File: src/rtl/z80_io_console.sv
// Z80 I/O-mapped console: data port pushes into a TX FIFO, data-port reads
// drain a single-entry RX holding register, status port reports FIFO/RX/overflow.
module z80_io_console #(
    parameter logic [7:0] PORT_BASE  = 8'h10,
    parameter int         FIFO_DEPTH = 16,
    parameter int         AW         = 4
) (
    input  logic       eclk,
    input  logic       _ereset,
    input  logic [7:0] ab,
    input  logic [7:0] db_o,
    output logic [7:0] db_i,
    output logic       db_t,
    input  logic       _iorq,
    input  logic       _rd,
    input  logic       _wr,
    input  logic       _m1,
    output logic [7:0] tx_data,
    output logic       tx_valid,
    input  logic       tx_ready,
    input  logic [7:0] rx_data,
    input  logic       rx_valid,
    output logic       rx_ready
);

    localparam logic [7:0]  STAT_PORT = PORT_BASE + 8'd1;
    localparam logic [AW:0] DEPTH_C   = (AW+1)'(FIFO_DEPTH);

    logic [7:0]    mem_q [FIFO_DEPTH];
    logic [AW-1:0] wr_ptr_q, wr_ptr_d;
    logic [AW-1:0] rd_ptr_q, rd_ptr_d;
    logic [AW:0]   count_q, count_d;
    logic          ovf_q, ovf_d;
    logic          rx_full_q, rx_full_d;
    logic [7:0]    rx_reg_q, rx_reg_d;
    logic          wr_act_q, rd_act_q;
    logic          db_t_q, db_t_d;
    logic [7:0]    db_i_q, db_i_d;
    // Which port the current read targets, and whether RX held a byte at its start.
    logic          rd_hit_q, rd_hit_d;
    logic          rd_data_q, rd_data_d;
    logic          rd_rxf_q, rd_rxf_d;

    logic       wr_act, rd_act;
    logic       hit_data, hit_stat;
    logic       wr_rise, rd_rise, rd_fall;
    logic       tx_empty, tx_full;
    logic       push_req, push_ok, pop, rx_load;
    logic [7:0] status;

    assign wr_act   = !_iorq && !_wr && _m1;
    assign rd_act   = !_iorq && !_rd && _m1;
    assign hit_data = (ab == PORT_BASE);
    assign hit_stat = (ab == STAT_PORT);
    assign wr_rise  = wr_act && !wr_act_q;
    assign rd_rise  = rd_act && !rd_act_q;
    assign rd_fall  = !rd_act && rd_act_q;

    assign tx_empty = (count_q == '0);
    assign tx_full  = (count_q == DEPTH_C);
    assign tx_valid = !tx_empty;
    assign tx_data  = mem_q[rd_ptr_q];
    assign rx_ready = !rx_full_q;
    assign db_t     = db_t_q;
    assign db_i     = db_i_q;

    assign pop      = tx_valid && tx_ready;
    assign push_req = wr_rise && hit_data;
    // A full FIFO still accepts a push when the head leaves in the same cycle.
    assign push_ok  = push_req && (!tx_full || pop);
    assign rx_load  = rx_valid && rx_ready;
    assign status   = {4'b0000, ovf_q, rx_full_q, tx_empty, tx_full};

    always_comb begin
        wr_ptr_d  = wr_ptr_q;
        rd_ptr_d  = rd_ptr_q;
        count_d   = count_q;
        ovf_d     = ovf_q;
        rx_full_d = rx_full_q;
        rx_reg_d  = rx_reg_q;
        db_t_d    = db_t_q;
        db_i_d    = db_i_q;
        rd_hit_d  = rd_hit_q;
        rd_data_d = rd_data_q;
        rd_rxf_d  = rd_rxf_q;

        if (push_ok) wr_ptr_d = wr_ptr_q + 1'b1;
        if (pop)     rd_ptr_d = rd_ptr_q + 1'b1;
        case ({push_ok, pop})
            2'b10:   count_d = count_q + 1'b1;
            2'b01:   count_d = count_q - 1'b1;
            default: count_d = count_q;
        endcase

        if (rd_rise) begin
            rd_hit_d  = hit_data || hit_stat;
            rd_data_d = hit_data;
            rd_rxf_d  = rx_full_q;
            if (hit_data || hit_stat) begin
                db_t_d = 1'b1;
                db_i_d = hit_data ? rx_reg_q : status;
            end
        end

        if (rd_fall) begin
            db_t_d   = 1'b0;
            rd_hit_d = 1'b0;
            if (rd_hit_q && rd_data_q && rd_rxf_q) rx_full_d = 1'b0;
            if (rd_hit_q && !rd_data_q)            ovf_d     = 1'b0;
        end

        if (wr_rise && hit_stat && db_o[3]) ovf_d = 1'b0;
        if (push_req && tx_full && !pop)    ovf_d = 1'b1;

        if (rx_load) begin
            rx_full_d = 1'b1;
            rx_reg_d  = rx_data;
        end
    end

    always_ff @(posedge eclk or negedge _ereset) begin
        if (!_ereset) begin
            for (int i = 0; i < FIFO_DEPTH; i++) mem_q[i] <= 8'h00;
            wr_ptr_q  <= '0;
            rd_ptr_q  <= '0;
            count_q   <= '0;
            ovf_q     <= 1'b0;
            rx_full_q <= 1'b0;
            rx_reg_q  <= 8'h00;
            wr_act_q  <= 1'b0;
            rd_act_q  <= 1'b0;
            db_t_q    <= 1'b0;
            db_i_q    <= 8'h00;
            rd_hit_q  <= 1'b0;
            rd_data_q <= 1'b0;
            rd_rxf_q  <= 1'b0;
        end else begin
            if (push_ok) mem_q[wr_ptr_q] <= db_o;
            wr_ptr_q  <= wr_ptr_d;
            rd_ptr_q  <= rd_ptr_d;
            count_q   <= count_d;
            ovf_q     <= ovf_d;
            rx_full_q <= rx_full_d;
            rx_reg_q  <= rx_reg_d;
            wr_act_q  <= wr_act;
            rd_act_q  <= rd_act;
            db_t_q    <= db_t_d;
            db_i_q    <= db_i_d;
            rd_hit_q  <= rd_hit_d;
            rd_data_q <= rd_data_d;
            rd_rxf_q  <= rd_rxf_d;
        end
    end

endmodule

File: config.mk
export PLATFORM = asap7
export DESIGN_NAME = z80_io_console
export DESIGN_NICKNAME = d
export VERILOG_FILES = /design/src/rtl/z80_io_console.sv
export SDC_FILE = /design/constraint.sdc
export NUM_CORES = 1
export LEC_CHECK = 0
export ABC_AREA = 1
export BUFFER_PORTS_ARGS = -buffer_cell BUFx4_ASAP7_75t_R
export CAP_MARGIN = 20
export CORE_MARGIN = 2.5
export CORE_UTILIZATION = 54
export CORNER = TC
export CTS_CLUSTER_DIAMETER = 15
export DETAILED_ROUTE_END_ITERATION = 8
export PLACE_DENSITY = 0.79
export SYNTH_ARGS = -nofsm -noshare
export SYNTH_HDL_FRONTEND = slang
export SYNTH_SLANG_ARGS = --single-unit
File: constraint.sdc
# times in ps, capacitances in fF
create_clock -name eclk -period 463 [get_ports eclk]
set_input_delay 46.3 -clock eclk [delete_from_list [all_inputs] [get_ports eclk]]
set_output_delay 46.3 -clock eclk [all_outputs]
set_load 1 [all_outputs]
File: asap7_excerpts/config.mk
# Some lines of asap7/config.mk
# The design's config.mk overrides what is set with ?=.
export DONT_USE_CELLS          = *x1p*_ASAP7* *xp*_ASAP7*
export DONT_USE_CELLS          += SDF* ICG*
export MIN_ROUTING_LAYER       ?= M2
export MIN_CLK_ROUTING_LAYER   ?= M4
export MAX_ROUTING_LAYER       ?= M7
File: asap7_excerpts/tech.lef
# Some lines of asap7/lef/asap7_tech_1x_201209.lef
LAYER M1
  TYPE ROUTING ;
  DIRECTION VERTICAL ;
  PITCH 0.036 ;
  WIDTH 0.018 ;
END M1
LAYER M2
  TYPE ROUTING ;
  DIRECTION HORIZONTAL ;
  WIDTH 0.018 ;
  PITCH 0.045 0.036 ;
END M2
LAYER M3
  TYPE ROUTING ;
  DIRECTION VERTICAL ;
  PITCH 0.036 ;
  WIDTH 0.018 ;
END M3
LAYER M4
  TYPE ROUTING ;
  DIRECTION HORIZONTAL ;
  PITCH 0.048 ;
  WIDTH 0.024 ;
END M4
LAYER M5
  TYPE ROUTING ;
  DIRECTION VERTICAL ;
  PITCH 0.048 ;
  WIDTH 0.024 ;
END M5
LAYER M6
  TYPE ROUTING ;
  DIRECTION HORIZONTAL ;
  PITCH 0.064 ;
  WIDTH 0.032 ;
END M6
LAYER M7
  TYPE ROUTING ;
  DIRECTION VERTICAL ;
  PITCH 0.064 ;
  WIDTH 0.032 ;
  TYPE ROUTING ;
  DIRECTION VERTICAL ;
END M7
# Some lines of asap7/lef/asap7sc7p5t_28_R_1x_220121a.lef
SITE asap7sc7p5t
  CLASS CORE ;
  SIZE 0.054 BY 0.270 ;
END asap7sc7p5t
File: asap7_excerpts/setRC.tcl
# Some lines of asap7/setRC.tcl
# Resistance in kohm and capacitance in fF, per um of wire. Final timing uses extracted values instead.
set_layer_rc -layer M2 -resistance 4.62311E-02 -capacitance 1.84542E-01
set_layer_rc -layer M3 -resistance 3.63251E-02 -capacitance 1.53955E-01
set_layer_rc -layer M4 -resistance 2.03083E-02 -capacitance 1.89434E-01
set_layer_rc -layer M5 -resistance 1.93005E-02 -capacitance 1.71593E-01
set_layer_rc -layer M6 -resistance 1.18619E-02 -capacitance 1.76146E-01
set_layer_rc -layer M7 -resistance 1.25311E-02 -capacitance 1.47030E-01
set_wire_rc -signal -resistance 3.23151E-02 -capacitance 1.73323E-01
set_wire_rc -clock -resistance 5.13971E-02 -capacitance 1.44549E-01
File: asap7_excerpts/cells.lib
/* Excerpt of the cell library that the flow read, with its values unchanged. It holds, for a
   selection of cell families, the type with the most instances after synthesis of run 1. It also
   covers part of the worst setup path after layout of run 1. Delay tables are given for some arcs
   of that path. Of an arc's conditions, only those that set its delay on the path are kept. Units
   and nominal conditions, the same in each file, are given once. Other cells, attributes and tables
   are omitted. */
/* asap7/lib/NLDM/asap7sc7p5t_AO_RVT_TT_nldm_211120.lib.gz */
library (asap7sc7p5t_AO_RVT_TT_nldm_211120) {
  delay_model : table_lookup;
  capacitive_load_unit (1,ff);
  leakage_power_unit : "1pW";
  time_unit : "1ps";
  voltage_unit : "1V";
  input_threshold_pct_fall : 50;
  input_threshold_pct_rise : 50;
  nom_temperature : 25;
  nom_voltage : 0.7;
  output_threshold_pct_fall : 50;
  output_threshold_pct_rise : 50;
  slew_lower_threshold_pct_fall : 10;
  slew_lower_threshold_pct_rise : 10;
  slew_upper_threshold_pct_fall : 90;
  slew_upper_threshold_pct_rise : 90;
  operating_conditions (PVT_0P7V_25C) {
    process : 1;
    temperature : 25;
    voltage : 0.7;
  }
  lu_table_template (delay_template_7x7_x1) {
    variable_1 : input_net_transition;
    variable_2 : total_output_net_capacitance;
  }
  cell (AO21x1_ASAP7_75t_R) {
    area : 0.08748;
    leakage_power () {
      value : 121.333;
    }
    pin (Y) {
      direction : output;
      function : "(A1 * A2) + (B)";
    }
    pin (A1) {
      direction : input;
      capacitance : 0.556025;
    }
    pin (A2) {
      direction : input;
      capacitance : 0.57002;
    }
    pin (B) {
      direction : input;
      capacitance : 0.570737;
    }
  }
  cell (AOI221x1_ASAP7_75t_R) {
    area : 0.20412;
    pin (Y) {
      direction : output;
      function : "(!A1 * !B1 * !C) + (!A1 * !B2 * !C) + (!A2 * !B1 * !C) + (!A2 * !B2 * !C)";
      timing () {
        related_pin : "A2";
        timing_sense : negative_unate;
        timing_type : combinational;
        when : "(A1 * !B1 * !B2 * !C)";
        cell_fall (delay_template_7x7_x1) {
          index_1 ("5, 10, 20, 40, 80, 160, 320");
          index_2 ("0.72, 1.44, 2.88, 5.76, 11.52, 23.04, 46.08");
          values ( \
            "15.5109, 19.8886, 28.3713, 44.9646, 77.8242, 143.344, 274.077", \
            "16.6583, 21.0322, 29.5401, 46.1086, 78.9995, 144.497, 275.232", \
            "18.9935, 23.3884, 31.8487, 48.5626, 81.3626, 146.802, 277.485", \
            "23.2723, 28.0131, 36.7472, 53.3576, 86.2412, 151.75, 282.313", \
            "29.9169, 35.5549, 45.2785, 63.1044, 95.6017, 161.276, 292.042", \
            "39.6821, 46.9004, 58.7018, 79.3849, 115.203, 181.345, 311.35", \
            "53.9847, 63.181, 78.6385, 104.366, 147.184, 219.635, 351.024" \
          );
        }
      }
    }
    pin (A1) {
      direction : input;
      capacitance : 0.882277;
    }
    pin (A2) {
      direction : input;
      capacitance : 0.835462;
    }
    pin (B1) {
      direction : input;
      capacitance : 0.88196;
    }
    pin (B2) {
      direction : input;
      capacitance : 0.841105;
    }
    pin (C) {
      direction : input;
      capacitance : 0.869254;
    }
  }
}
/* asap7/lib/NLDM/asap7sc7p5t_INVBUF_RVT_TT_nldm_220122.lib.gz */
library (asap7sc7p5t_INVBUF_RVT_TT_nldm_211120) {
  lu_table_template (delay_template_7x7_x1) {
    variable_1 : input_net_transition;
    variable_2 : total_output_net_capacitance;
  }
  cell (BUFx4_ASAP7_75t_R) {
    area : 0.10206;
    pin (Y) {
      direction : output;
      function : "A";
      timing () {
        related_pin : "A";
        timing_sense : positive_unate;
        timing_type : combinational;
        cell_rise (delay_template_7x7_x1) {
          index_1 ("5, 10, 20, 40, 80, 160, 320");
          index_2 ("2.88, 5.76, 11.52, 23.04, 46.08, 92.16, 184.32");
          values ( \
            "23.7587, 27.5835, 34.109, 46.0553, 69.2477, 115.287, 207.132", \
            "25.4088, 29.4016, 35.8348, 47.7925, 71.0026, 117.017, 208.998", \
            "28.9771, 32.7854, 39.2986, 51.2578, 74.4463, 120.468, 212.361", \
            "35.6106, 39.4194, 45.9622, 57.8366, 80.9503, 126.823, 218.753", \
            "45.6689, 49.6695, 56.3117, 68.2579, 91.2404, 137.248, 229.125", \
            "59.2667, 63.6185, 70.3686, 82.6114, 105.562, 151.419, 242.973", \
            "76.7032, 81.6944, 89.2514, 101.57, 124.54, 170.265, 262.29" \
          );
        }
      }
    }
    pin (A) {
      direction : input;
      capacitance : 0.538751;
    }
  }
  cell (INVx1_ASAP7_75t_R) {
    area : 0.04374;
    leakage_power () {
      value : 51.1588;
    }
    pin (Y) {
      direction : output;
      function : "!A";
    }
    pin (A) {
      direction : input;
      capacitance : 0.619928;
    }
  }
}
/* asap7/lib/NLDM/asap7sc7p5t_SEQ_RVT_TT_nldm_220123.lib */
library (asap7sc7p5t_SEQ_RVT_TT_nldm_220123) {
  cell (DFFASRHQNx1_ASAP7_75t_R) {
    area : 0.37908;
    leakage_power () {
      value : 288.555;
    }
    pin (QN) {
      direction : output;
      function : "IQN";
    }
    pin (CLK) {
      direction : input;
      capacitance : 0.462899;
    }
    pin (D) {
      direction : input;
      capacitance : 0.561679;
    }
    pin (RESETN) {
      direction : input;
      capacitance : 0.73979;
    }
    pin (SETN) {
      direction : input;
      capacitance : 1.07945;
    }
    ff (IQN,IQNN) {
      clear : "!SETN";
      clocked_on : "CLK";
      next_state : "!D";
      preset : "!RESETN";
    }
  }
}
/* asap7/lib/NLDM/asap7sc7p5t_SIMPLE_RVT_TT_nldm_211120.lib.gz */
library (asap7sc7p5t_SIMPLE_RVT_TT_nldm_211120) {
  lu_table_template (delay_template_7x7_x1) {
    variable_1 : input_net_transition;
    variable_2 : total_output_net_capacitance;
  }
  cell (NOR2x1_ASAP7_75t_R) {
    area : 0.08748;
    leakage_power () {
      value : 82.0628;
    }
    pin (Y) {
      direction : output;
      function : "(!A * !B)";
      timing () {
        related_pin : "B";
        timing_sense : negative_unate;
        timing_type : combinational;
        cell_rise (delay_template_7x7_x1) {
          index_1 ("5, 10, 20, 40, 80, 160, 320");
          index_2 ("0.72, 1.44, 2.88, 5.76, 11.52, 23.04, 46.08");
          values ( \
            "8.21993, 11.1629, 16.8677, 28.0452, 50.4656, 95.2178, 184.709", \
            "9.71345, 12.7294, 18.3724, 29.6078, 52.0548, 96.8005, 186.4", \
            "12.2779, 15.8252, 21.623, 32.8967, 55.2697, 99.886, 189.438", \
            "15.6756, 20.4139, 27.8606, 39.4473, 61.8779, 106.531, 195.971", \
            "19.9003, 26.358, 36.3008, 51.8688, 75.5422, 120.47, 208.914", \
            "25.2662, 33.8815, 47.4124, 68.0857, 99.8104, 147.629, 237.408", \
            "31.9081, 43.0836, 61.2083, 89.1961, 132.093, 195.567, 292.277" \
          );
        }
      }
    }
    pin (A) {
      direction : input;
      capacitance : 1.00136;
    }
    pin (B) {
      direction : input;
      capacitance : 1.01718;
    }
  }
}
# Word level (Yosys, flattened, before mapping)
# Index checks and enable logic that the tools add are counted.
# word_totals
register_bits	165
latch_bits	0
ramBits	0
romBits	0
in_bits	32
output_inout_bits	19
elab_cells	107
memories	0
# classes
addsub	4
multipliers	0
div	0
magnitude_cmp	3
n_eq_ne	5
shifts	0
muxes	20
n_bitwise	2
n_reduce_logical	44
# ops
op	count
bitwise mux 128 bit	1
binary-select mux 8 bit (select 4 bit)	1
demux 8 bit (select 4 bit)	1
2-to-1 mux 8 bit	4
logical AND 1 bit	19
equality test 8 x 5 -> 1 bit (second input constant)	2
2-to-1 mux 1 bit	12
zero test 1 bit	11
greater-or-equal comparator 5 bit (second input constant)	2
inverter 4 -> 5 bit	2
one-hot mux 5 bit (2 select lines)	1
nonzero test 2 bit	5
adder 4 x 1 -> 4 bit (second input constant)	2
AND reduction 2 bit	4
nonzero test 3 bit	2
adder 5 x 1 -> 5 bit (second input constant)	1
equality test 5 bit (second input constant)	1
zero test 5 bit	1
less-than comparator 5 x 1 -> 1 bit (second input constant)	1
subtractor 5 x 1 -> 5 bit (second input constant)	1
equality test 2 x 1 -> 1 bit (second input constant)	1
equality test 2 bit (second input constant)	1
logical OR 1 bit	2

# Logic depth before layout (Yosys ltp)
# Gate-level depths: netlist of run 1.
# logic_depth
depth_word	9
depth_mapped	14

# Least setup slack after synthesis of run 1
# OpenSTA, ideal clock, no wires.
# synth_timing
path_kind	reg-to-reg
startpoint	register count_q[0]
endpoint	register count_q[3]
arrival_ps	354.6
required_time_ps	444.1
setup_slack_ps	89.4
stages_incl_launch_ff	12
path_buffers	0
synth_period_minus_slack_ps	373.6
cell_sequence	DFFASRHQNx1 > NAND2x1 > NOR2x1 > AOI21x1 > OAI21x1 > INVx2 > FAx1 > INVx1 > FAx1 > NAND2x1 > OAI21x1 > XOR2x2
# synth_between
elab_chain_cells	7
elab_cells_between_ends	13
cone_classes	add/sub: 2; eq/ne: 3; mux: 1; reduce/logical: 7
# synth_rtl
element	line_no	rtl
start: declaration	32	logic [AW:0] count_q, count_d;
start signal: assignment	141	count_q <= count_d;
zero test 5 bit	59	assign tx_empty = (count_q == '0);
zero test 1 bit	61	assign tx_valid = !tx_empty;
logical AND 1 bit	67	assign pop = tx_valid && tx_ready;
logical OR 1 bit	70	assign push_ok = push_req && (!tx_full || pop);
logical AND 1 bit	70	
equality test 2 x 1 -> 1 bit / equality test 2 bit (equally long branches)	89	case ({push_ok, pop})
one-hot mux 5 bit (2 select lines) / nonzero test 2 bit (equally long branches)	--	
# Parallel ways exist; a longest one is shown, timed or not.
# A chain may end at the register's enable or synchronous reset.

# Worst setup path in the final report of run 1
# layout_timing
startpoint	register rd_ptr_q[1]
endpoint	output port tx_data[7]
# layout_between
elab_chain_cells	4
# layout_rtl
element	line_no	rtl
start: declaration	31	logic [AW-1:0] rd_ptr_q, rd_ptr_d;
start signal: assignment	140	rd_ptr_q <= rd_ptr_d;
inverter 4 -> 5 bit (not written as such)	62	assign tx_data = mem_q[rd_ptr_q];
binary-select mux 8 bit (select 4 bit)	62	
2-to-1 mux 8 bit (not written as such) (2 in a row)	62	
end: declaration	18	output logic [7:0] tx_data,
# No other way between the ends. The select of a mux whose other input is x is not followed.

# Use of the excerpt's cells after synthesis of run 1
# synth_cells_by_type
cell_type	count	area_um2
AO21x1	173	15.134
DFFASRHQNx1	165	62.548
NOR2x1	153	13.384
INVx1	117	5.118
AOI221x1	14	2.858
other types (26)	415	47.385
all cells	1037	146.427

# Slew, load and delay along the final worst setup path of run 1
# Loads are pin plus wire capacitance. Wire resistance can move a delay away from a plain table lookup.
# layout_path_start
path_kind	reg-to-output
launch_clock_arrival_ps	84.7
# layout_arcs
cell_type	arc	edge_in_out	input_wire_delay_ps	input_transition_ps	fanout	load_cap_fF	arc_delay_ps	out_arrival_ps
DFFASRHQNx1	CLK -> QN	rise -> fall	0.0	16.8	8	7.34	90.2	174.9
NOR2x1	B -> Y	fall -> rise	0.7	69.2	3	2.64	32.3	208.0
BUFx3	A -> Y	rise -> rise	0.2	41.0	21	25.19	54.0	262.2
AOI221x1	A2 -> Y	rise -> fall	9.1	88.9	1	1.19	34.8	306.0
AO21x1	A1 -> Y	fall -> fall	0.2	54.6	1	0.82	33.0	339.2
AO21x1	B -> Y	fall -> fall	0.1	12.3	1	1.19	24.6	363.9
NAND2x1	A -> Y	fall -> rise	0.1	13.0	1	0.62	12.8	376.8
BUFx4	A -> Y	rise -> rise	0.0	13.4	1	1.26	24.4	401.3
# layout_capture
arrival_ps	401.4
required_time_ps	416.7
setup_slack_ps	15.3

==> out/results.tsv, run 1 <==
stage	metric	value	unit
placement	gp_routability_congestion	0.554	
sta	fin_crit	448	ps
synthesis	ys_types	31	
synthesis	synth_cells	1037	
sta	period_share	96.7	%
die	ios	51	
clock_tree	clockBufferDepth	2	
grt	grt_pass1_vias	8901	
routing	drt_iter0_drc	265	
sta	relSlewSlack	11.4	%
synthesis	synth_area	146	um2
grt	grt_pass1_wl	4720	um
cells_and_area	layout_common_cells	AO21x1, DFFASRHQNx1, TIEHIx1, NOR2x1, INVx1	
die	core_area	266	um2
worst_setup_path	critPathLaunchType	flop	
cells_and_area	seqCellArea	62.5	um2
placement	portBuffers	50	
worst_setup_path	reg2regPathDepth	11	
routing	drc_errors	0	
worst_setup_path	end_kind	output pin	
die	die_y	21.5	um
sta	rsz0062_at_grt	no	
grt	grt_usage	7.85	%
clock_tree	numCtsBuffers	17	
job	maxCapViolations	0	
power	ir_drop	5150	uV
cells_and_area	final_common_cell	AO21x1	
cells_and_area	stdcell_count	1367	
worst_setup_path	crit_path_max_fanout	21	
worst_setup_path	worstPathRequired	417	ps
die	die-area	461	um2
synthesis	seq_area_frac_synth	42.7	%
power	powerDensity	7390	nW/um2
clock_tree	root_buffer	BUFx4	
die	fp.dieW	21.5	um
routing	ant_nets	0	
worst_setup_path	crit_family	compound AO/OA/AOI/OAI gates	
sta	fin_tns_setup	0	ps
cells_and_area	drive_above_1_share	12.8	%
sta	hold_violations	0	
cells_and_area	num-fill-cells	1289	
outcome	status	finished clean	
synthesis	synth-seq-cells	165	
clock_tree	post_cts_resized	0	
die	rows	60	
worst_setup_path	worst-path-stages	7	
clock_tree	h-tree-depth	4	
routing	wl_per_cell	2.17	um
sta	setup-violations-final	0	
sta	worst_pin_slew	283	ps
hold_path	hold_class	input port to flop	
die	start_util	55.1	%
worst_setup_path	cpPeakStageDelay	90	ps
cells_and_area	n_antenna_cell	0	
sta	max_clock_freq	2230	MHz
routing	via_per_inst	7.15	
synthesis	ys_warn_count	1	
hold_path	hold_depth	3	
worst_setup_path	slowest_stage	DFFASRHQNx1	
clock_tree	cts_tree	done	
grt	grt_max_degree	130	
clock_tree	cts_sinks	165	
worst_setup_path	arrival	401	ps
placement	hpwlAfterDp	1960	um
clock_tree	worst_skew_pair.late_latency	88	ps
cells_and_area	multiInputGateArea	70.6	um2
cells_and_area	design_area	164	um2
worst_setup_path	worst-path-buf-inv	2	
routing	num_vias	9780	
routing	wl	2970	um
cells_and_area	final_nets	1268	
clock_tree	path_clk_slew	18	ps
synthesis	synth_area_per_cell	0.141	um2
worst_setup_path	crit_type	flop to output pin	
cells_and_area	areaGrowthSynthToFinish	12.1	%
routing	firstDrtPassIters	4	
worst_setup_path	cp_cell_sequence	NOR2x1 -> BUFx3 -> AOI221x1 -> AO21x1 -> AO21x1 -> NAND2x1 -> BUFx4	
sta	clock_skew	7.18	ps
worst_setup_path	cpMostUsedCell	AO21x1	
sta	maxSlewViolCount	0	
placement	placed_area	156	um2
cells_and_area	fin_util	61.7	%
power	leakage	0.118	uW
placement	dp.cells	1311	
grt	grt-ovfl-total	0	
-- state kept, by name, summed over array words and instances (netlist names) --
register	count
wr_act_q	1
wr_ptr_q	4
rx_reg_q	8
rd_act_q	1
rd_data_q	1
mem_q	128
db_t	1
count_q	5
rd_ptr_q	4
db_i	8
ovf_q	1
rx_full_q	1
rd_hit_q	1
rd_rxf_q	1
-- final timing paths --
kind / startpoint / end / slack, ps
worst min register to register: db_t / db_t / 58
max in group asynchronous: _ereset / mem_q[58] / 345
min in group asynchronous: _ereset / mem_q[88] / 13
worst max register to register: count_q[0] / count_q[3] / 61
worst max-delay path: rd_ptr_q[1] / tx_data[7] / 15
worst min-delay path: db_o[3] / mem_q[123] / 5
-- repair_timing --
action                                 4_1_cts  5_1_grt
setup buffers                                0        0
hold buffers                                15        9
endpoints found under the hold margin       46        9
-- report_power, final --
part / switching [uW] / internal, uW / total (uW)
Clock: 185 / 183 / 368
Combinational: 271 / 216 / 487
Sequential: 26.0 / 332 / 358
Total: 482 / 732 / 1210
-- Yosys cell counts --
library cell	n	area [um2]
AOI22x1	8	1.17
NOR3x1	5	0.802
OR4x1	1	0.102
OR5x1	1	0.117
BUFx6f	14	2.04
NOR2x1	153	13.4
AO22x1	6	0.787
AND3x1	24	2.10
FAx1	2	0.408
OR3x1	22	1.92
BUFx12f	5	1.31
BUFx2	54	3.94
NAND3x1	69	11.1
DFFASRHQNx1	165	62.5
OA21x2	2	0.204
AND2x4	2	0.292
XOR2x2	8	1.28
AOI21x1	64	7.46
OAI21x1	9	1.05
NAND2x2	4	0.583
NAND2x1	83	7.26
AO32x1	1	0.117
BUFx3	8	0.700
AO221x1	6	0.875
AO21x1	173	15.1
TIEHIx1	1	0.0437
NOR2x2	7	1.02
AND2x2	7	0.612
INVx1	117	5.12
AOI221x1	14	2.86
INVx2	2	0.117
-- worst min-delay path: cells and delay by family --
family                 cells  cell delay (ps)
buffers and inverters      1               33
and+or+nand+nor            2               26
-- layer usage --
| layer | track usage [%] | wire length [um] |
|---|---|---|
| M6 | 0 | 0 |
| M4 | 3.06 | 434 |
| M3 | 15.4 | 1470 |
| M5 | 1.72 | 72 |
| M2 | 18.2 | 989 |
| M7 | 0 | 0 |
-- logic make-up after synthesis --
group                      share of synthesized area (%)
AOI/OAI and AO/OA                                   20.3
xor gates and xnor gates                           0.876
adders and majority gates                          0.279
buffers and inverters                               9.03
DFF                                                 42.7
other                                             0.0299
and+or+nand+nor                                     26.8
-- layout make-up --
cell class | count | area share, %
repair buffers | 95 | 5.51
flip-flops and latches | 165 | 38.1
clock inverters | 13 | 1.36
inverters | 119 | 3.19
well taps | 120 | 2.13
multi-input cells | 671 | 43.0
clock buffers | 19 | 2.27
tie cells | 165 | 4.40
-- metrics by stage --
step	worst slack [ps]	hold WS [ps]	power, uW
6_report	15.3	4.63	1210
5_1_grt	1.29	1.70	1260
4_1_cts	16.4	0.173	1220
3_5_place_dp	63.9	58.1	851
3_3_place_gp	74.4	58.3	849
2_1_floorplan	89.4	25.1	742
Power figures use the tool's default switching activity.
==> run 2: changes to the inputs <==
Settings changed: CELL_PAD_IN_SITES_DETAIL_PLACEMENT from default to 1, CELL_PAD_IN_SITES_GLOBAL_PLACEMENT from default to 2, CORE_UTILIZATION 54 to 43, PLACE_DENSITY 0.79 to 0.88.
==> run 2 against run 1 <==
- via count is 0.67% higher
- critical path depth grew 1
- final area decreased by 0.36%
- sequential cell count unchanged
- die area is 19% higher
- fmax up 2.0%
- clock power decreased by 7.3%
- combinational power is 4.3% higher
- routed wire length is 11% higher
- critical endpoint is now tx_data[5]
==> out/results.tsv, run 2 (synthesis gave the netlist of run 1 again) <==
stage	metric	value	unit	change
grt	grt_max_degree	74		was 130
routing	drt_iter0_drc	162		was 265
power	leakage	0.117	uW	was 0.118 uW
cells_and_area	fin_util	49.1	%	was 61.7%
worst_setup_path	crit_type	flop to output pin		unchanged
outcome	status	finished clean		unchanged
clock_tree	cts_sinks	165		unchanged
cells_and_area	multiInputGateArea	70.6	um2	unchanged
power	combPwrFrac	42.2	%	was 40.1%
cells_and_area	areaGrowthSynthToFinish	11.7	%	was 12.1%
die	fp.dieW	23.5	um	was 21.5 um
power	p_seq_share	29.5	%	about the same
cells_and_area	seqCellArea	62.5	um2	unchanged
routing	wl_m3	1700	um	was 1470 um
power	ir_drop	2720	uV	was 5150 uV
clock_tree	root_buffer	BUFx4		unchanged
sta	fin_crit	439	ps	was 448 ps
power	power_switching	476	uW	was 482 uW
routing	wl	3300	um	was 2970 um
clock_tree	h-tree-depth	4		unchanged
clock_tree	clockBufferDepth	2		unchanged
cells_and_area	design_area	164	um2	about the same
sta	clock_skew	6.59	ps	was 7.18 ps
grt	grt_pass1_vias	9187		was 8,901
cells_and_area	layout_common_cells	AO21x1, DFFASRHQNx1, TIEHIx1, NOR2x1, INVx1		unchanged
power	powerDensity	7360	nW/um2	was 7390 nW/um2
die	rows	67		was 60
cells_and_area	largest_reg_flops	128		unchanged
die	start_util	44.0	%	was 55.1%
clock_tree	path_clk_slew	17	ps	was 18 ps
placement	gp_routability_congestion	0.530		was 0.554
worst_setup_path	cpPeakStageDelay	70	ps	was 90 ps
sta	max_clock_freq	2280	MHz	was 2230 MHz
power	switching_share	39.6	%	was 39.7%
power	p_int	727	uW	was 732 uW
die	die-area	550	um2	was 461 um2
die	ios	51		unchanged
placement	portBuffers	50		unchanged
worst_setup_path	end_kind	output pin		unchanged
routing	wl_per_cell	2.39	um	was 2.17 um
cells_and_area	num-fill-cells	2209		was 1,289
worst_setup_path	arrival	392	ps	was 401 ps
sta	hold_violations	0		unchanged
hold_path	hold_class	input port to flop		unchanged
job	maxCapViolations	0		unchanged
power	total_power	1200	uW	was 1210 uW
worst_setup_path	cpMostUsedCell	AO21x1		unchanged
cells_and_area	n_antenna_cell	0		unchanged
routing	wl_m4	296	um	was 434 um
worst_setup_path	slowest_stage	DFFASRHQNx1		unchanged
sta	relSlewSlack	24.9	%	was 11.4%
sta	period_share	94.8	%	was 96.7%
routing	drc_errors	0		unchanged
sta	setup-violations-final	0		unchanged
cells_and_area	drive_above_1_share	12.8	%	about the same
power	clockPowerShare	28.3	%	was 30.3%
grt	grt_pass1_wl	5100	um	was 4720 um
die	core_area	333	um2	was 266 um2
grt	grt_usage	7.18	%	was 7.85%
clock_tree	cts_tree	done		unchanged
cells_and_area	final_common_cell	AO21x1		unchanged
worst_setup_path	critPathLaunchType	flop		unchanged
die	die_y	23.5	um	was 21.5 um
routing	via_per_inst	7.13		was 7.15
sta	worst_pin_slew	240	ps	was 283 ps
sta	holdWs	3.95	ps	was 4.63 ps
worst_setup_path	worstPathRequired	417	ps	about the same
sta	fin_tns_setup	0	ps	unchanged
cells_and_area	top_register	mem_q		unchanged
routing	m2_length	1240	um	was 989 um
clock_tree	numCtsBuffers	17		unchanged
placement	placed_area	157	um2	was 156 um2
placement	hpwlAfterDp	2160	um	was 1960 um
cells_and_area	final_nets	1270		was 1,268
routing	ant_nets	0		unchanged
routing	firstDrtPassIters	4		unchanged
worst_setup_path	crit_path_max_fanout	20		was 21
sta	maxSlewViolCount	0		unchanged
routing	num_vias	9846		was 9,780
sta	rsz0062_at_grt	no		unchanged
worst_setup_path	cp_cell_sequence	BUFx3 -> NOR2x1 -> BUFx4f -> AOI221x1 -> AO21x1 -> AO21x1 -> NAND2x1 -> BUFx4		was NOR2x1 -> BUFx3 -> AOI221x1 -> AO21x1 -> AO21x1 -> NAND2x1 -> BUFx4
clock_tree	worst_skew_pair.late_latency	87	ps	was 88 ps
grt	grt-ovfl-total	0		unchanged
==> run 2: metrics by stage <==
step,instances,setup slack (ps)
6_report,1380,24.2
5_1_grt,1380,3.36
4_1_cts,1369,1.76
3_5_place_dp,1327,73.1
3_3_place_gp,1327,79.8
2_1_floorplan,1201,89.4
==> run 2: area by class of cell <==
| type | instances | area share [%] |
|---|---|---|
| multi-input cells | 671 | 43.2 |
| tie cells | 165 | 4.41 |
| well taps | 134 | 2.39 |
| inverters | 119 | 3.21 |
| clock inverters | 11 | 0.597 |
| flip-flops and latches | 165 | 38.3 |
| repair buffers | 97 | 5.77 |
| clock buffers | 18 | 2.18 |
==> run 2: per-layer routing <==
layer / up-vias / global-route usage, % / part of all wire (%)
M1: 3611 / - / -
M2: 5733 / 16.0 / 37
M3: 446 / 15.1 / 52
M4: 54 / 2.12 / 9.0
M5: 2 / 1.42 / 1.9
M6: 0 / 0 / 0
M7: - / 0 / 0
==> run 2: worst paths after layout <==
kind                       slack [ps]         from  cells past startpoint    endpoint
setup / recovery                   24  rd_ptr_q[1]                      8  tx_data[5]
hold / removal                      4          _m1                      3    wr_act_q
setup reg to reg                   70   count_q[0]                      9    mem_q[3]
hold reg to reg                    60         db_t                      1        db_t
max in group asynchronous         310      _ereset                      4    mem_q[7]
min in group asynchronous          14      _ereset                      3  mem_q[122]
==> run 2: power by group through the flow <==
stage	Combinational (uW)	Clock (uW)	Sequential, uW
final	508	341	355
after floorplan	385	0	356
after CTS	500	344	360
after detailed placement	497	0	367
after global routing	537	357	356
after global placement	495	0	367
==> run 2: what timing repair did <==
action,4_1_cts,5_1_grt
setup buffers,0,2
endpoints found under the setup margin,4,8
resized for setup,3,2
hold endpoints to repair,23,10
hold buffers,13,9
==> run 2: critical path: cells and delay by family, from the launching register on <==
kind	cells	cell delay, ps
AOI/OAI and AO/OA	3	82
buffers and inverters	3	108
DFF	1	70
and+or+nand+nor	2	44
==> run 3: changes to the inputs <==
Settings changed: REMOVE_ABC_BUFFERS from default to 1.
==> run 3 against run 2 <==
- fmax shrank 0.76%
- sequential power is essentially flat
- final area grew 0.51%
- worst hold slack lost 5.0 ps
- via count grew 0.34%
- sequential cell count is the same
- routed wire length is essentially flat
- largest cell class unchanged
- clock skew shrank 0.75 ps
- register-to-register slack lost 9 ps
- the run now ends with negative hold slack unresolved
- core utilization grew 0.25 points
==> out/results.tsv, run 3 (synthesis gave the netlist of run 1 again) <==
stage	metric	value	unit	change
clock_tree	worst_skew_pair.late_latency	87	ps	about the same
sta	layout_setup_ws	20.9	ps	was 24.2 ps
clock_tree	cts_sinks	165		unchanged
placement	portBuffers	50		unchanged
clock_tree	clockBufferDepth	2		unchanged
placement	dp.cells	1340		was 1,327
die	fp.dieW	23.5	um	unchanged
sta	max_clock_freq	2260	MHz	was 2280 MHz
grt	grtUsagem3	15.3	%	was 15.1%
sta	fin_crit	442	ps	was 439 ps
sta	rsz0062_at_grt	no		unchanged
cells_and_area	n_antenna_cell	0		unchanged
sta	period_share	95.5	%	was 94.8%
die	start_util	44.0	%	unchanged
sta	setup-violations-final	0		unchanged
routing	via_per_inst	7.11		was 7.13
cells_and_area	layout_common_cells	AO21x1, DFFASRHQNx1, TIEHIx1, NOR2x1, INVx1		unchanged
die	core_area	333	um2	unchanged
grt	grt-ovfl-total	0		unchanged
sta	maxSlewViolCount	0		unchanged
die	die-area	550	um2	unchanged
routing	drc_errors	0		unchanged
grt	grtUsagem2	16.6	%	was 16.0%
clock_tree	numCtsBuffers	17		unchanged
job	maxCapViolations	0		unchanged
placement	hpwlAfterDp	2150	um	was 2160 um
cells_and_area	final_common_cell	AO21x1		unchanged
routing	ant_nets	0		unchanged
grt	grt_pass1_vias	9497		was 9,187
routing	drt_iter0_drc	238		was 162
hold_path	hold_class	input port to asynchronous set/reset pin		was input port to flop
routing	wl_per_cell	2.38	um	was 2.39 um
sta	clock_skew	5.83	ps	was 6.59 ps
placement	placed_area	158	um2	was 157 um2
worst_setup_path	worst-path-buf-inv	3		unchanged
sta	holdWs	-1.07	ps	was 3.95 ps
clock_tree	cts_tree	done		unchanged
worst_setup_path	slowest_stage	DFFASRHQNx1		unchanged
worst_setup_path	cpMostUsedCell	AO21x1		unchanged
clock_tree	h-tree-depth	4		unchanged
grt	top_usage_layer	M2		unchanged
placement	gp_routability_congestion	0.548		was 0.530
cells_and_area	final_nets	1280		was 1,270
grt	grt_util_m4	2.24	%	was 2.12%
clock_tree	cts_setup_buffers	0		unchanged
power	ir_drop	2650	uV	was 2720 uV
grt	grt_usage	7.32	%	was 7.18%
worst_setup_path	end_kind	output pin		unchanged
die	ios	51		unchanged
sta	relSlewSlack	9.95	%	was 24.9%
worst_setup_path	worstPathRequired	417	ps	about the same
cells_and_area	top_register	mem_q		unchanged
cells_and_area	stdcell_count	1389		was 1,380
worst_setup_path	cpPeakStageDelay	75	ps	was 70 ps
die	rows	67		unchanged
routing	num_vias	9879		was 9,846
clock_tree	root_buffer	BUFx4		unchanged
worst_setup_path	crit_family	buffers and inverters		unchanged
outcome	status	finished with violations		was finished clean
cells_and_area	drive_above_1_share	13.4	%	was 12.8%
worst_setup_path	crit_path_max_fanout	18		was 20
placement	dp_slack	66.0	ps	was 73.1 ps
routing	wl	3300	um	about the same
worst_setup_path	arrival	396	ps	was 392 ps
die	die_y	23.5	um	unchanged
cells_and_area	design_area	164	um2	about the same
outcome	violations	negative hold slack		
worst_setup_path	crit_type	flop to output pin		unchanged
cells_and_area	areaGrowthSynthToFinish	12.2	%	was 11.7%
sta	hold_violations	3		was 0
grt	grt_pass1_wl	5200	um	was 5100 um
clock_tree	path_clk_slew	16	ps	was 17 ps
sta	worst_pin_slew	288	ps	was 240 ps
cells_and_area	largest_reg_flops	128		unchanged
power	leakage	0.119	uW	was 0.117 uW
power	powerDensity	7380	nW/um2	was 7360 nW/um2
routing	firstDrtPassIters	4		unchanged
worst_setup_path	cp_cell_sequence	BUFx3 -> NOR2x1 -> BUFx4f -> AOI221x1 -> AO21x1 -> AO21x1 -> NAND2x1 -> BUFx4		unchanged
grt	grt_max_degree	86		was 74
worst_setup_path	critPathLaunchType	flop		unchanged
[run 3: final cells by class]
type,instances,area (um2)
sequential,165,62.5
tie,165,7.22
tap,134,3.91
clock buffer,25,4.42
clock inverter,3,0.233
inverter,119,5.25
fill,2202,169
timing repair buffer,107,10.2
multi-input combinational,671,70.6
[run 3: metal layers]
layer	share of wire, %	wire length (um)	up-vias
M1	-	-	3631
M2	39	1280	5755
M3	50	1670	440
M4	8.9	293	53
M5	1.8	58	0
M6	0	0	0
M7	0	0	-
[run 3: power by group]
part	internal, uW	switching (uW)
Sequential	333	20.4
Clock	194	154
Combinational	225	286
[run 3: path summary, 6_finish.rpt]
| kind | start | cells after the start | slack (ps) | endpoint |
|---|---|---|---|---|
| min in group eclk | _m1 | 3 | 7 | rd_act_q |
| min | _ereset | 1 | -1 | mem_q[19] |
| max reg2reg | count_q[0] | 11 | 62 | count_q[3] |
| min reg2reg | db_t | 1 | 58 | db_t |
| max | rd_ptr_q[1] | 8 | 21 | tx_data[3] |
| max in group asynchronous | _ereset | 2 | 318 | mem_q[35] |
[run 3: worst reg2reg max path: cells and delay by family (launching register included)]
| family | cells | stage delay, ps |
|---|---|---|
| AO/OA/AOI/OAI | 3 | 102 |
| XOR/XNOR | 1 | 34 |
| adder cells (fa/ha/maj) | 2 | 54 |
| buffers and inverters | 2 | 52 |
| flip-flops | 1 | 70 |
| AND/OR/NAND/NOR | 3 | 68 |
[run 3: stage by stage]
step / utilization (%) / hold WS [ps] / total power, uW / setup TNS, ps
2_1_floorplan: - / 25.1 / 708 / -1392
3_3_place_gp: 47.5 / 56.9 / 871 / 0
3_5_place_dp: 47.5 / 58.2 / 873 / 0
4_1_cts: 49.2 / 0.222 / 1220 / 0
5_1_grt: 49.3 / 0.541 / 1260 / 0
6_report: 49.3 / -1.07 / 1210 / 0
[run 3: repair_timing]
action	4_1_cts	5_1_grt
endpoints found under the hold margin	10	6
resized for setup	0	2
setup endpoints to repair	0	1
hold buffers	15	6
